`config.mk`:
```
export PLATFORM = ihp-sg13g2
export DESIGN_NAME = ex_muldiv_unit
export DESIGN_NICKNAME = d
export VERILOG_FILES = /design/src/rtl/ex_muldiv_unit.sv
export SDC_FILE = /design/constraint.sdc
export NUM_CORES = 1
export LEC_CHECK = 0
export ABC_AREA = 0
export BUFFER_PORTS_ARGS = -buffer_cell sg13g2_buf_2
export CORE_UTILIZATION = 50
export CTS_CLUSTER_DIAMETER = 120
export DETAILED_ROUTE_END_ITERATION = 8
export HOLD_SLACK_MARGIN = 0.05
export PLACE_DENSITY_LB_ADDON = 0.08
export SYNTH_ARGS = -nofsm -noshare
export SYNTH_HDL_FRONTEND = slang
export SYNTH_SLANG_ARGS = --single-unit
export TNS_END_PERCENT = 30
```
`constraint.sdc`:
```
create_clock -name clk -period 3.1 [get_ports clk]
set_clock_uncertainty 0.15 [all_clocks]
set_input_delay 0.155 -clock clk [delete_from_list [all_inputs] [get_ports clk]]
set_output_delay 0.155 -clock clk [all_outputs]
set_load 0.02 [all_outputs]
```
`src/rtl/ex_muldiv_unit.sv`:
```
// Iterative HI/LO multiply/divide unit beside the EX-stage ALU (radix-2, one bit per clock).
// Optional MULDIV_EARLY_OUT_EN: multiplies with a narrow multiplier finish in WIDTH/2 iterations.
module ex_muldiv_unit #(
  parameter int WIDTH = 32,
  parameter int CNT_W = $clog2(WIDTH) + 1
) (
  input  logic             clk,
  input  logic             rst_n,
  input  logic             req,
  input  logic [2:0]       op,
  input  logic [WIDTH-1:0] op_a,
  input  logic [WIDTH-1:0] op_b,
  input  logic             flush,
  output logic             stall,
  output logic             busy,
  output logic             done,
  output logic [WIDTH-1:0] mf_data,
  output logic [WIDTH-1:0] hi,
  output logic [WIDTH-1:0] lo
);

  typedef enum logic [1:0] {IDLE, CALC, FIX} state_t;

  state_t               state, state_nxt;
  logic [CNT_W-1:0]     cnt;
  logic [2*WIDTH-1:0]   acc;
  logic [WIDTH-1:0]     mcand;
  logic [WIDTH-1:0]     mplier;
  logic                 is_div, neg_q, neg_r, div0;

  logic                 start, mt, early;
  logic                 a_neg, b_neg;
  logic [WIDTH-1:0]     mag_a, mag_b;
  logic [WIDTH:0]       shifted, diff;
  logic [2*WIDTH-1:0]   mul_next;

  function automatic logic [WIDTH-1:0] cond_neg(input logic [WIDTH-1:0] x, input logic en);
    return en ? -x : x;
  endfunction

  function automatic logic [2*WIDTH-1:0] cond_neg2(input logic [2*WIDTH-1:0] x, input logic en);
    return en ? -x : x;
  endfunction

  assign busy  = (state != IDLE);
  assign stall = req && busy;
  assign start = req && !op[2] && !flush && (state == IDLE);
  assign mt    = req && (op[2:1] == 2'b11) && !flush && (state == IDLE);

  // Signed ops (even opcodes) work on magnitudes; signs are reapplied in FIX.
  assign a_neg = !op[0] && op_a[WIDTH-1];
  assign b_neg = !op[0] && op_b[WIDTH-1];
  assign mag_a = cond_neg(op_a, a_neg);
  assign mag_b = cond_neg(op_b, b_neg);

`ifdef MULDIV_EARLY_OUT_EN
  assign early = !op[1] && (mag_b[WIDTH-1:WIDTH/2] == '0);
`else
  assign early = 1'b0;
`endif

  // Restoring divide step: remainder in acc upper half, dividend/quotient in lower half.
  assign shifted  = {acc[2*WIDTH-1:WIDTH], acc[WIDTH-1]};
  assign diff     = shifted - {1'b0, mcand};
  // Multiply consumes the multiplier MSB-first so an early-out needs no final shift.
  assign mul_next = {acc[2*WIDTH-2:0], 1'b0} + (mplier[WIDTH-1] ? {{WIDTH{1'b0}}, mcand} : '0);

  always_comb begin
    mf_data = '0;
    if (op == 3'd4) mf_data = hi;
    else if (op == 3'd5) mf_data = lo;
  end

  always_comb begin
    state_nxt = state;
    case (state)
      IDLE:    if (start) state_nxt = CALC;
      CALC:    if (flush) state_nxt = IDLE;
               else if (cnt == CNT_W'(1)) state_nxt = FIX;
      FIX:     state_nxt = IDLE;
      default: state_nxt = IDLE;
    endcase
  end

  always_ff @(posedge clk or negedge rst_n) begin
    if (!rst_n) begin
      state  <= IDLE;
      done   <= 1'b0;
      cnt    <= '0;
      acc    <= '0;
      mcand  <= '0;
      mplier <= '0;
      is_div <= 1'b0;
      neg_q  <= 1'b0;
      neg_r  <= 1'b0;
      div0   <= 1'b0;
      hi     <= '0;
      lo     <= '0;
    end else begin
      state <= state_nxt;
      done  <= (state == FIX) && !flush;
      if (start) begin
        cnt    <= early ? CNT_W'(WIDTH/2) : CNT_W'(WIDTH);
        is_div <= op[1];
        neg_q  <= a_neg ^ b_neg;
        neg_r  <= a_neg;
        div0   <= op[1] && (op_b == '0);
        mcand  <= op[1] ? mag_b : mag_a;
        mplier <= early ? (mag_b << (WIDTH/2)) : mag_b;
        acc    <= op[1] ? {{WIDTH{1'b0}}, mag_a} : '0;
      end else if (state == CALC && !flush) begin
        cnt    <= cnt - CNT_W'(1);
        mplier <= {mplier[WIDTH-2:0], 1'b0};
        if (is_div)
          acc <= {(diff[WIDTH] ? shifted[WIDTH-1:0] : diff[WIDTH-1:0]),
                  acc[WIDTH-2:0], !diff[WIDTH]};
        else
          acc <= mul_next;
      end
      // FIX commit: sign correction, divide-by-zero forces an all-ones quotient.
      if (state == FIX && !flush) begin
        if (is_div) begin
          lo <= div0 ? '1 : cond_neg(acc[WIDTH-1:0], neg_q);
          hi <= cond_neg(acc[2*WIDTH-1:WIDTH], neg_r);
        end else begin
          {hi, lo} <= cond_neg2(acc, neg_q);
        end
      end else if (mt) begin
        if (op[0]) lo <= op_a;
        else       hi <= op_a;
      end
    end
  end

endmodule

```
Yosys cells after proc, flatten, opt, wreduce, memory -nomap -nowiden:

Cells that the tools add are included.

* input bits: 71
* output and inout port bits: 99
* logic and storage cells: 86
* bits in registers: 205

* multiplexer cells: 31
* bitwise gates (word level): 1
* reduce and logical (&&, ||, !) cells: 25
* equality and inequality tests: 9
* add/sub/neg operators: 8

Operator list (count)
* 32-bit 2-to-1 mux: 21
* 64-bit 2-to-1 mux: 4
* 32-bit negation: 4
* 64-bit by 32-bit adder with 64-bit output: 1
* 64-bit negation: 1
* 33-bit by 32-bit subtractor with 33-bit output: 1
* 32-bit zero test: 1
* 1-bit logical AND: 12
* 6-bit 2-to-1 mux: 2
* 2-bit nonzero test: 4
* 3-bit == test (second input constant): 2
* 6-bit by 1-bit == test with 1-bit output (second input constant): 1
* 2-bit 2-to-1 mux: 3
* 2-bit AND reduction: 3
* 6-bit by 1-bit subtractor with 6-bit output (second input constant): 1
* 2-bit == test (second input constant): 2
* 1-bit zero test: 4
* 2-bit case mux with 2 select lines: 1
* 3-bit != test (second input constant): 1
* 2-bit by 1-bit == test with 1-bit output (second input constant): 1
* 2-bit zero test: 1
* 2-bit by 1-bit != test with 1-bit output (second input constant): 1
* 2-bit != test (second input constant): 1
* 1-bit bitwise XOR: 1

Longest topological paths before layout:

Gate-level depths: netlist of the first run.

* depth after elaboration: 6
* depth in mapped cells: 19
* gate-level depth less buffers: 13

Worst setup path after synthesis of the first run:

Ideal clock, no wire load.

* path kind: flip-flop to flip-flop
* from: reg acc[3]
* to: reg hi[31]
* cell stages (with the launch flop): 19
* slack: 0.570 ns
* buffers on the path: 5
* data required time: 2.825 ns
* data arrival time: 2.256 ns
* path through: dfrbpq_1 -> buf_16 -> nor4_2 -> nand4_1 -> buf_4 -> nor4_2 -> a21oi_2 -> or3_1 -> buf_4 -> nor3_2 -> and4_1 -> buf_8 -> nand3b_1 -> buf_4 -> nor4_2 -> nand2_2 -> o21ai_1 -> xor2_1 -> a21oi_1

* cells in the longest elaborated chain, start to end: 4

RTL lines
* start: declaration: line 26 `logic [2*WIDTH-1:0] acc;`
* start signal: assignment: line 110 `acc <= op[1] ? {{WIDTH{1'b0}}, mag_a} : '0;`
* start signal: assignment: line 115 `acc <= {(diff[WIDTH] ? shifted[WIDTH-1:0] : diff[WIDTH-1:0]),`
* start signal: assignment: line 118 `acc <= mul_next;`
* 64-bit negation: line 42 `return en ? -x : x;`
* 64-bit 2-to-1 mux: line 42
* 32-bit 2-to-1 mux: line 122 `if (is_div) begin`
* 32-bit 2-to-1 mux: line 121 `if (state == FIX && !flush) begin`
* end signal: assignment: line 124 `hi <= cond_neg(acc[2*WIDTH-1:WIDTH], neg_r);`
* end signal: assignment: line 126 `{hi, lo} <= cond_neg2(acc, neg_q);`
* end signal: assignment: line 130 `else hi <= op_a;`
* end: declaration: line 18 `output logic [WIDTH-1:0] hi,`

No other way between the ends.
A chain may end at the register's enable or synchronous reset.

Worst setup path in the final report of the first run:

* from: in op_b[0]
* to: reg mplier[31]

* cells in the longest elaborated chain, start to end: 3

RTL lines
* start: declaration: line 12 `input logic [WIDTH-1:0] op_b,`
* 32-bit negation: line 38 `return en ? -x : x;`
* 32-bit 2-to-1 mux: line 38
* 32-bit 2-to-1 mux: line 102 `if (start) begin`
* end signal: assignment: line 109 `mplier <= early ? (mag_b << (WIDTH/2)) : mag_b;`
* end signal: assignment: line 113 `mplier <= {mplier[WIDTH-2:0], 1'b0};`
* end: declaration: line 28 `logic [WIDTH-1:0] mplier;`

No other way between the ends.

==> metrics.cfg, run 1 <==
[clock_tree]
cts_inserted_buffers=31
htree_levels=2
clock-sinks=205
clk-insertion-delay-late_ns=0.31
clockRootBuffer=sg13g2_buf_8
cts_tree=done
cts_buffer_depth=3
cts.reportedPaths.clkPinSlew_ns=0.03

[floorplanning]
die_width_um=289.8
floorplan.tapcells=0
floorplan.die.height_um=289.8
floorplan.io_pins=170
initial_utilization_pct=50.36
placementRows=67
floorplan.die_area_sq_mm=0.08396
floorplan.core_area_sq_mm=0.06443

[synth]
synth_area_per_cell_sq_um=12.91
ys_warn_count=1
netlist_instances=2513
ys_seq_area_share_pct=30.96
postSynth.topFlopCell=sg13g2_dfrbpq_1
synth_fp_nets=2584
synth_seq_cells=205
synthesis.area_sq_mm=0.03245
synth.lib_cells_used.distinct=36

[timing]
report.final.slew_viol_count=0
fanout_violations=0
worst_slew_pin_slew_ns=0.7466
setup-violations-final=0
timing.fmax_ghz=0.3361
fin_crit_ns=2.975
final_min_period_over_clock_period_pct=95.97
worst_hold_slack_ns=0.07366
slew_headroom_pct=70.22
finalSetupTns_ns=0
layout_setup_ws_ns=0.1249
timing.final.hold_violations=0
grt_setup_unrepaired=true

[status]
status=completed

[routing]
routed_wire_length_per_instance_um=30.98
via_count=18351
route.final.wire_length_mm=86.56
avgViaCountPerCell=6.568
dr_wl_metal3_mm=44.36
total_metal4_wirelength_after_detailed_routing_mm=3.558
ant_nets=0
first_iter_violations=1186
drt_first_pass_iters=5
drcViolationCount=0
drt-metal2-wl_mm=38.48

[critical_path]
crit_path_end=mplier[31]$_DFFE_PN0P_
ff2ff_setup_slack_ns=0.15
crit_start=op_b[0]
critical_path.reg2reg.endpoint=acc[52]$_DFFE_PN0P_
worst-path-max-fanout=5
cpMostUsedCell=sg13g2_nor4_2
worstPathCellList=dlygate4sd3_1, buf_2, nor4_2, and4_1, nand2b_2, or4_1, nor4_2, nand4_1, nor4_2, nand3_1, nor3_2, nor2b_1, o21ai_1, o21ai_1
critical_path_arrival_ns=2.96
crit_required_ns=3.08
depth_of_the_worst_register_to_register_path=17
worstReg2RegStart=mplier[31]$_DFFE_PN0P_
element_type_at_the_critical_path_end=flop
cpMaxStageDelayCell=sg13g2_dlygate4sd3_1
slowest_delay_ns=0.37
worstSetupStartpointType=input port
critical_path_class=input port to flop

[place]
finalWeightedCongestion=0.5455
pre_cts_slack_ns=0.1814
hpwl_mm=71.17
placement.io_buffers=169

[global_routing]
grt_max_degree=9
first_global_vias=18000
grt_util_all_layers_pct=13.14
antenna_found_initial=0
grt_remaining_overflow=0
global_route_wire_length_before_repair_mm=129.6

[power]
total_power_mw=11.34
power.static_leakage_nw=1948
power-per-cell-area_mw_per_mm2=313.2
vdd.ir_drop.worst_mv=4.615

[layout]
final_common_cell=sg13g2_buf_1
number_of_antenna_cells_inserted=0
mostFrequentLayoutCells=sg13g2_buf_1, sg13g2_o21ai_1, sg13g2_nand2_1
utilization_pct=56.17
fillerInstances=3689
final_net_count=2863
layout.area.seq_sq_mm=0.01004
area_growth_pct=11.54
multi_input_comb_area_sq_mm=0.01903
final_layout_size_suffix_gt1_share_pct=8.733

[run]
max-cap-violations=0

[worst_hold_path]
hp-class=input port to flop

-- cell families after synthesis --
kind of cell / Yosys count / share of synthesized area (%)
simple gates: 882 / 23.67
compound gates: 679 / 20.85
buf+inv: 442 / 10.40
xor+xnor: 263 / 11.77
flops: 205 / 30.96
mux: 42 / 2.349
-- worst max-delay path, delay by kind of cell --
family,cells,cell delay [ns]
AOI/OAI and AO/OA,2,0.34
and+or+nand+nor,10,1.98
buffers and inverters,2,0.48
-- Yosys cell counts, types with 9 or more instances --
cell type | number | area share, %
sg13g2_buf_2 | 60 | 1.7
sg13g2_nand3_1 | 66 | 1.8
sg13g2_nor4_2 | 10 | 0.67
sg13g2_a21oi_1 | 147 | 4.1
sg13g2_and2_1 | 43 | 1.2
sg13g2_a221oi_1 | 34 | 1.5
sg13g2_buf_8 | 9 | 0.65
sg13g2_nor4_1 | 25 | 0.84
sg13g2_o21ai_1 | 299 | 8.4
sg13g2_a22oi_1 | 165 | 5.5
sg13g2_buf_4 | 15 | 0.67
sg13g2_buf_1 | 225 | 5.0
sg13g2_nor2b_1 | 57 | 1.6
sg13g2_inv_1 | 130 | 2.2
sg13g2_nor2_1 | 206 | 4.6
sg13g2_dfrbpq_1 | 205 | 31
sg13g2_nand2_1 | 246 | 5.5
sg13g2_nand2b_1 | 62 | 1.7
sg13g2_nand3b_1 | 12 | 0.47
sg13g2_or2_1 | 26 | 0.73
sg13g2_a21o_1 | 32 | 1.3
sg13g2_nand4_1 | 23 | 0.77
sg13g2_xnor2_1 | 181 | 8.1
sg13g2_and4_1 | 11 | 0.49
sg13g2_mux2_1 | 42 | 2.3
sg13g2_and3_1 | 27 | 1.1
sg13g2_xor2_1 | 82 | 3.7
sg13g2_nor3_1 | 52 | 1.5
-- per-layer routing --
metal	part of all wire [%]	GRT usage (%)
Metal3	51	24.14
Metal4	4.1	0.4895
Metal2	44	28.23
Metal5	0.19	0
-- worst min-delay path by stage --
stage	startpoint	to	slack (ns)	cells past startpoint
detailed placement	mcand[7]$_DFFE_PN0P_	mcand[7]$_DFFE_PN0P_	0.13	2
finish	op_b[27]	mplier[27]$_DFFE_PN0P_	0.07	5
floorplan	rst_n	acc[0]$_DFFE_PN0P_	0.10	0
global route	op_a[28]	lo[28]$_DFFE_PN0P_	0.07	4
global placement	mcand[7]$_DFFE_PN0P_	mcand[7]$_DFFE_PN0P_	0.13	2
CTS	op_a[28]	lo[28]$_DFFE_PN0P_	0.05	4
-- through the flow --
| step | cells | cell area, sq um |
|---|---|---|
| after global placement | 2692 | 33710 |
| final | 2794 | 36190 |
| after detailed placement | 2692 | 33710 |
| after CTS | 2792 | 36170 |
| after floorplan | 2513 | 32450 |
| after global routing | 2794 | 36190 |
-- sequential cells by signal, indices dropped and copies added, names as in the netlist --
signal and flops:
neg_r 1, neg_q 1, acc 64, is_div 1, mcand 32, lo 32
done 1, cnt 6, state 2, mplier 32, div0 1, hi 32
-- report_power, final --
| group | switching (mW) | internal (mW) | total (mW) |
|---|---|---|---|
| registers | 0.533 | 4.60 | 5.14 |
| clock network | 0.817 | 1.42 | 2.24 |
| logic | 2.42 | 1.54 | 3.96 |
-- what timing repair did --
item | 4_1_cts | 5_1_grt
setup buffers | 0 | 2
hold buffers | 65 | 0
resized for setup | 0 | 1
hold endpoints to repair | 107 | 0
endpoints found under the setup margin | 0 | 9
-- layout make-up --
class                      instances  area share, %
clock buffer                      33          3.835
clock inverter                     2        0.03509
inverter                         132          1.995
multi-input combinational       1866          52.58
sequential                       205          27.75
timing repair buffer             556          13.80
No activity file was read; power rests on OpenSTA's default activity.
==> run 2, diff against run 1 <==
- GPL_ROUTABILITY_DRIVEN: not set -> 0
- REMOVE_ABC_BUFFERS: not set -> 1
==> metrics.cfg, run 2 (synthesis gave the netlist of run 1 again) <==
[status]
status=completed

[floorplanning]
die_width_um=289.8
placementRows=67
floorplan.tapcells=0
floorplan.io_pins=170
initial_utilization_pct=50.36
floorplan.die_area_sq_mm=0.08396
floorplan.die.height_um=289.8
floorplan.core_area_sq_mm=0.06443

[clock_tree]
clk-insertion-delay-late_ns=0.32
clock-sinks=205
cts_tree=done
clockRootBuffer=sg13g2_buf_8
cts_repair_resize_count=0
cts_inserted_buffers=31
htree_levels=2
cts_buffer_depth=3
cts.reportedPaths.clkPinSlew_ns=0.03

[layout]
utilization_pct=56.44
number_of_antenna_cells_inserted=0
area_growth_pct=12.07
final_common_cell=sg13g2_buf_1
fillerInstances=3723
final_net_count=2878
mostFrequentLayoutCells=sg13g2_buf_1, sg13g2_o21ai_1, sg13g2_nand2_1
largest_register_ff_count=64
fin_cells=2808
top_register=acc
final_layout_size_suffix_gt1_share_pct=8.618

[critical_path]
critical-path-top-delay-family=compound AO/OA/AOI/OAI gates
worstSetupStartpointType=flop
cpMostUsedCell=sg13g2_a221oi_1
crit_required_ns=3.13
critical_path_arrival_ns=2.93
worstReg2RegStart=mcand[18]$_DFFE_PN0P_
ff2ff_setup_slack_ns=0.20
slowest_delay_ns=0.30
worstPathCellList=nand2b_1, and4_1, a221oi_1, a221oi_1, nor2_1, a221oi_1, a22oi_1, nor4_1, xnor2_1, buf_1, buf_1, nor2_1, xnor2_1, o21ai_1
cp_num_buf_inv=2
element_type_at_the_critical_path_end=flop
critical_path_class=flop to flop
critical_path.reg2reg.endpoint=acc[46]$_DFFE_PN0P_
worst-path-max-fanout=8
depth_of_the_worst_register_to_register_path=14
cpMaxStageDelayCell=sg13g2_a221oi_1

[run]
max-cap-violations=0

[global_routing]
globalRoute.busiestLayer=Metal2
first_global_vias=18560
global_route_wire_length_before_repair_mm=136.7
grt.metal2_usage_pct=32.73
grt_max_degree=9
grt_util_all_layers_pct=13.98
grt_util_metal3_pct=23.34
grt_remaining_overflow=0
antenna_found_initial=0
global_route.usage.metal4_pct=0.8108

[timing]
worst_slew_pin_slew_ns=0.7928
grt_setup_unrepaired=true
timing.fmax_ghz=0.3442
slew_headroom_pct=68.38
timing.final.hold_violations=0
report.final.slew_viol_count=0
fanout_violations=0
worst_hold_slack_ns=0.07986
fin_crit_ns=2.905
final_min_period_over_clock_period_pct=93.71
layout_setup_ws_ns=0.1951
setup-violations-final=0

[routing]
ant_nets=0
first_iter_violations=1545
drt_first_pass_iters=5
avgViaCountPerCell=6.698
dr_wl_metal3_mm=42.76
via_count=18807
drt-metal2-wl_mm=43.74
drcViolationCount=0
routed_wire_length_per_instance_um=32.65
total_metal4_wirelength_after_detailed_routing_mm=5.039
route.final.wire_length_mm=91.67

[place]
pre_cts_slack_ns=-0.01436
placement.io_buffers=169
placed_cells_incl_taps=2701
hpwl_mm=72.86

[worst_hold_path]
hold_depth=4
hold_end=mplier[2]$_DFFE_PN0P_
worstHoldStart=op_b[0]
hp-class=input port to flop

[power]
power-per-cell-area_mw_per_mm2=310.5
vdd.ir_drop.worst_mv=9.086
total_power_mw=11.29
power.static_leakage_nw=1937

run 2: cell count changes in the layout (fill, tap and decap cells not counted), moves of 4 or more:
cell / delta
sg13g2_buf_4: -4
sg13g2_dlygate4sd3_1: +4
sg13g2_buf_1: +13
sg13g2_buf_8: +4
run 2: cell type report:
| type | instances | area (sq um) | area share, % |
|---|---|---|---|
| multi-input combinational | 1866 | 19030 | 52.33 |
| timing repair buffer | 571 | 5158 | 14.18 |
| clock buffer | 34 | 1412 | 3.882 |
| sequential | 205 | 10040 | 27.62 |
| inverter | 132 | 722.1 | 1.986 |
run 2: how the worst max path moves through the flow:
stage	to	depth (start not counted)	slack (ns)	start
final	acc[46]$_DFFE_PN0P_	14	0.20	mcand[18]$_DFFE_PN0P_
after global placement	mplier[31]$_DFFE_PN0P_	14	0.002	op_b[0]
after floorplan	acc[28]$_DFFE_PN0P_	6	-0.90	state[0]$_DFFE_PN0P_
after global routing	div0$_DFFE_PN0P_	16	-0.01	op_b[1]
after detailed placement	mcand[31]$_DFFE_PN0P_	15	-0.01	op_b[0]
after CTS	acc[30]$_DFFE_PN0P_	16	0.04	op_a[2]
run 2: power by group:
group          switching (mW)  internal, mW  total (mW)
sequential              0.504          4.60        5.10
clock                   0.851          1.45        2.30
combinational            2.35          1.54        3.89
total                    3.70          7.59        11.3
run 2: through the flow:
stage,TNS [ns],cell area [sq um]
finish,0,36370
CTS,0,36310
global route,-0.009754,36370
global placement,0,33770
floorplan,-57.98,29800
detailed placement,-0.01436,33770
run 2: tightest hold or removal path, delay by kind of cell:
| family | cells | cell delay [ns] |
|---|---|---|
| buf+inv | 1 | 0.07 |
| compound gates | 2 | 0.15 |
| xor+xnor | 1 | 0.11 |
run 2: repair_timing:
| item | CTS | global route |
|---|---|---|
| endpoints found under the setup margin | 0 | 20 |
| hold buffers | 69 | 0 |
| endpoints found under the hold margin | 145 | 0 |
| setup buffers | 0 | 4 |
run 2: layer usage:
| layer | up-vias | share of wire, % |
|---|---|---|
| Metal4 | 18 | 5.5 |
| Metal2 | 8876 | 48 |
| Metal1 | 9237 | - |
| Metal3 | 676 | 47 |
| Metal5 | - | 0.14 |
==> run 3, diff against run 2 <==
- ABC_AREA: 0 -> 1
==> metrics.cfg, run 3 <==
[status]
status=finished with violations
failing_checks=negative setup slack

[power]
vdd.ir_drop.worst_mv=27.84
power.static_leakage_nw=1512
power-per-cell-area_mw_per_mm2=392.3

[routing]
drt_first_pass_iters=5
route.final.wire_length_mm=88.91
dr_wl_metal3_mm=42.08
highest_layer=Metal5
drcViolationCount=0
avgViaCountPerCell=6.130
routed_wire_length_per_instance_um=28.38
total_metal4_wirelength_after_detailed_routing_mm=5.937
first_iter_violations=1465
ant_nets=0
via_count=19205
drt-metal2-wl_mm=40.80

[critical_path]
critical_path_class=flop to flop
cpMostUsedCell=sg13g2_nor2_2
critical_path_arrival_ns=3.97
element_type_at_the_critical_path_end=flop
worstSetupStartpointType=flop
cpMaxStageDelayCell=sg13g2_dfrbpq_2
slowest_delay_ns=0.21
crit_required_ns=3.13
worst-path-max-fanout=5

[run]
max-cap-violations=0

[timing]
final_min_period_over_clock_period_pct=127.2
grt_setup_unrepaired=true
setup-violations-final=75
worst_slew_pin_slew_ns=0.6521
timing.final.hold_violations=0
fin_crit_ns=3.942
layout_setup_ws_ns=-0.8418
finalSetupTns_ns=-34.10
report.final.slew_viol_count=0
fanout_violations=0
timing.fmax_ghz=0.2537
slew_headroom_pct=73.99

[global_routing]
grt_remaining_overflow=0
grt_max_degree=9
first_global_vias=19008
global_route_wire_length_before_repair_mm=134.0
antenna_found_initial=0
grt_util_all_layers_pct=14.88

[clock_tree]
cts_tree=done
cts.reportedPaths.clkPinSlew_ns=0.03
cts_inserted_buffers=31
clk-insertion-delay-late_ns=0.31
clock-sinks=205
clockRootBuffer=sg13g2_buf_8
htree_levels=2
cts_buffer_depth=3

[synth]
ys_warn_count=1
synth.lib_cells_used.distinct=33
ys_seq_area_share_pct=33.97
synth_seq_cells=205
post-synth-top-count-cell=sg13g2_nand2_1
post-synth-top-area-fraction_pct=33.97
synth_area_leader_cell=sg13g2_dfrbpq_1
synth.cells.most_frequent=sg13g2_nand2_1, sg13g2_o21ai_1, sg13g2_inv_1
synthesis.area_sq_mm=0.02957
postSynth.topFlopCell=sg13g2_dfrbpq_1
synth.area.top_cells=sg13g2_dfrbpq_1, sg13g2_nand2_1, sg13g2_o21ai_1
netlist_instances=2463
synth_area_per_cell_sq_um=12.01

[floorplanning]
floorplan.tapcells=0
floorplan.die_area_sq_mm=0.07739
floorplan.core_area_sq_mm=0.05784
die_width_um=278.2
floorplan.die.height_um=278.2
initial_utilization_pct=51.13
placementRows=63
floorplan.io_pins=170

[layout]
area_growth_pct=24.34
fin_cells=3133
largest_register_ff_count=64
layout.area.seq_sq_mm=0.01005
multi_input_comb_area_sq_mm=0.01671
fillerInstances=3186
final_layout_size_suffix_gt1_share_pct=13.53
number_of_antenna_cells_inserted=0
final_net_count=3203
mostFrequentLayoutCells=sg13g2_buf_1, sg13g2_nand2_1, sg13g2_o21ai_1
final_common_cell=sg13g2_buf_1
top_register=acc

[place]
hpwl_mm=71.66
placed_cells_incl_taps=2964
placement.io_buffers=169

[worst_hold_path]
hp-class=input port to flop

## run 3: power by group
group          total, mW  internal, mW  switching (mW)
sequential          5.54          4.89           0.651
clock               2.27          1.45           0.827
combinational       6.61          2.66            3.94
total               14.4          9.00            5.42
## run 3: worst max-delay path: cells and delay by family (launching register included)
family	cells	cell delay, ns
buf+inv	5	0.42
flops	1	0.21
compound gates	2	0.17
simple gates	31	2.74
xor+xnor	1	0.11
## run 3: area by class of cell
cell class	count	share of cell area (%)
clock buffer	34	3.839
multi-input combinational	1776	45.45
sequential	205	27.33
inverter	289	4.451
timing repair buffer	829	18.93
## run 3: cells by family (layout without fill, tap and decap cells)
| family | count (synthesis) | count (layout) | share of synthesized area [%] |
|---|---|---|---|
| compound gates | 630 | 630 | 20.84 |
| simple gates | 1018 | 1018 | 27.92 |
| flops | 205 | 205 | 33.97 |
| xor+xnor | 128 | 128 | 6.284 |
| buf+inv | 482 | 1152 | 10.99 |
## run 3: worst paths after layout
path,start,endpoint,slack [ns],cells past startpoint
min in group asynchronous,rst_n,mcand[30]$_DFFE_PN0P_,0.16,2
worst max-delay path,acc[0]$_DFFE_PN0P_,hi[20]$_DFFE_PN0P_,-0.84,39
max in group asynchronous,rst_n,hi[0]$_DFFE_PN0P_,1.85,5
worst min register to register,mplier[0]$_DFFE_PN0P_,mplier[0]$_DFFE_PN0P_,0.14,2
worst max register to register,acc[0]$_DFFE_PN0P_,hi[20]$_DFFE_PN0P_,-0.84,39
worst min-delay path,op_a[18],mcand[18]$_DFFE_PN0P_,0.07,4
## run 3: what timing repair did
item	CTS	global route
pin swaps	15	41
endpoints found under the hold margin	70	0
setup buffers	146	24
endpoints found under the setup margin	75	96
hold buffers	40	0
resized for setup	81	65
## run 3: per-stage QoR
stage / setup WS [ns] / hold WS [ns] / utilization [%] / total power, mW / area, sq um
after floorplan: -1.965 / 0.1020 / - / 9.011 / 27950
after global placement: -0.4163 / 0.1326 / 57.76 / 11.31 / 33410
after detailed placement: -0.5479 / 0.1387 / 57.76 / 11.45 / 33410
after CTS: -0.3369 / 0.05358 / 63.77 / 14.12 / 36890
after global routing: -1.070 / 0.06267 / 63.57 / 15.21 / 36770
final: -0.8418 / 0.06760 / 63.57 / 14.42 / 36770
## run 3: layer usage
metal	vias up	global-route usage [%]
Metal5	-	0
Metal4	18	1.389
Metal3	868	25.28
Metal2	8683	33.70
Metal1	9636	-
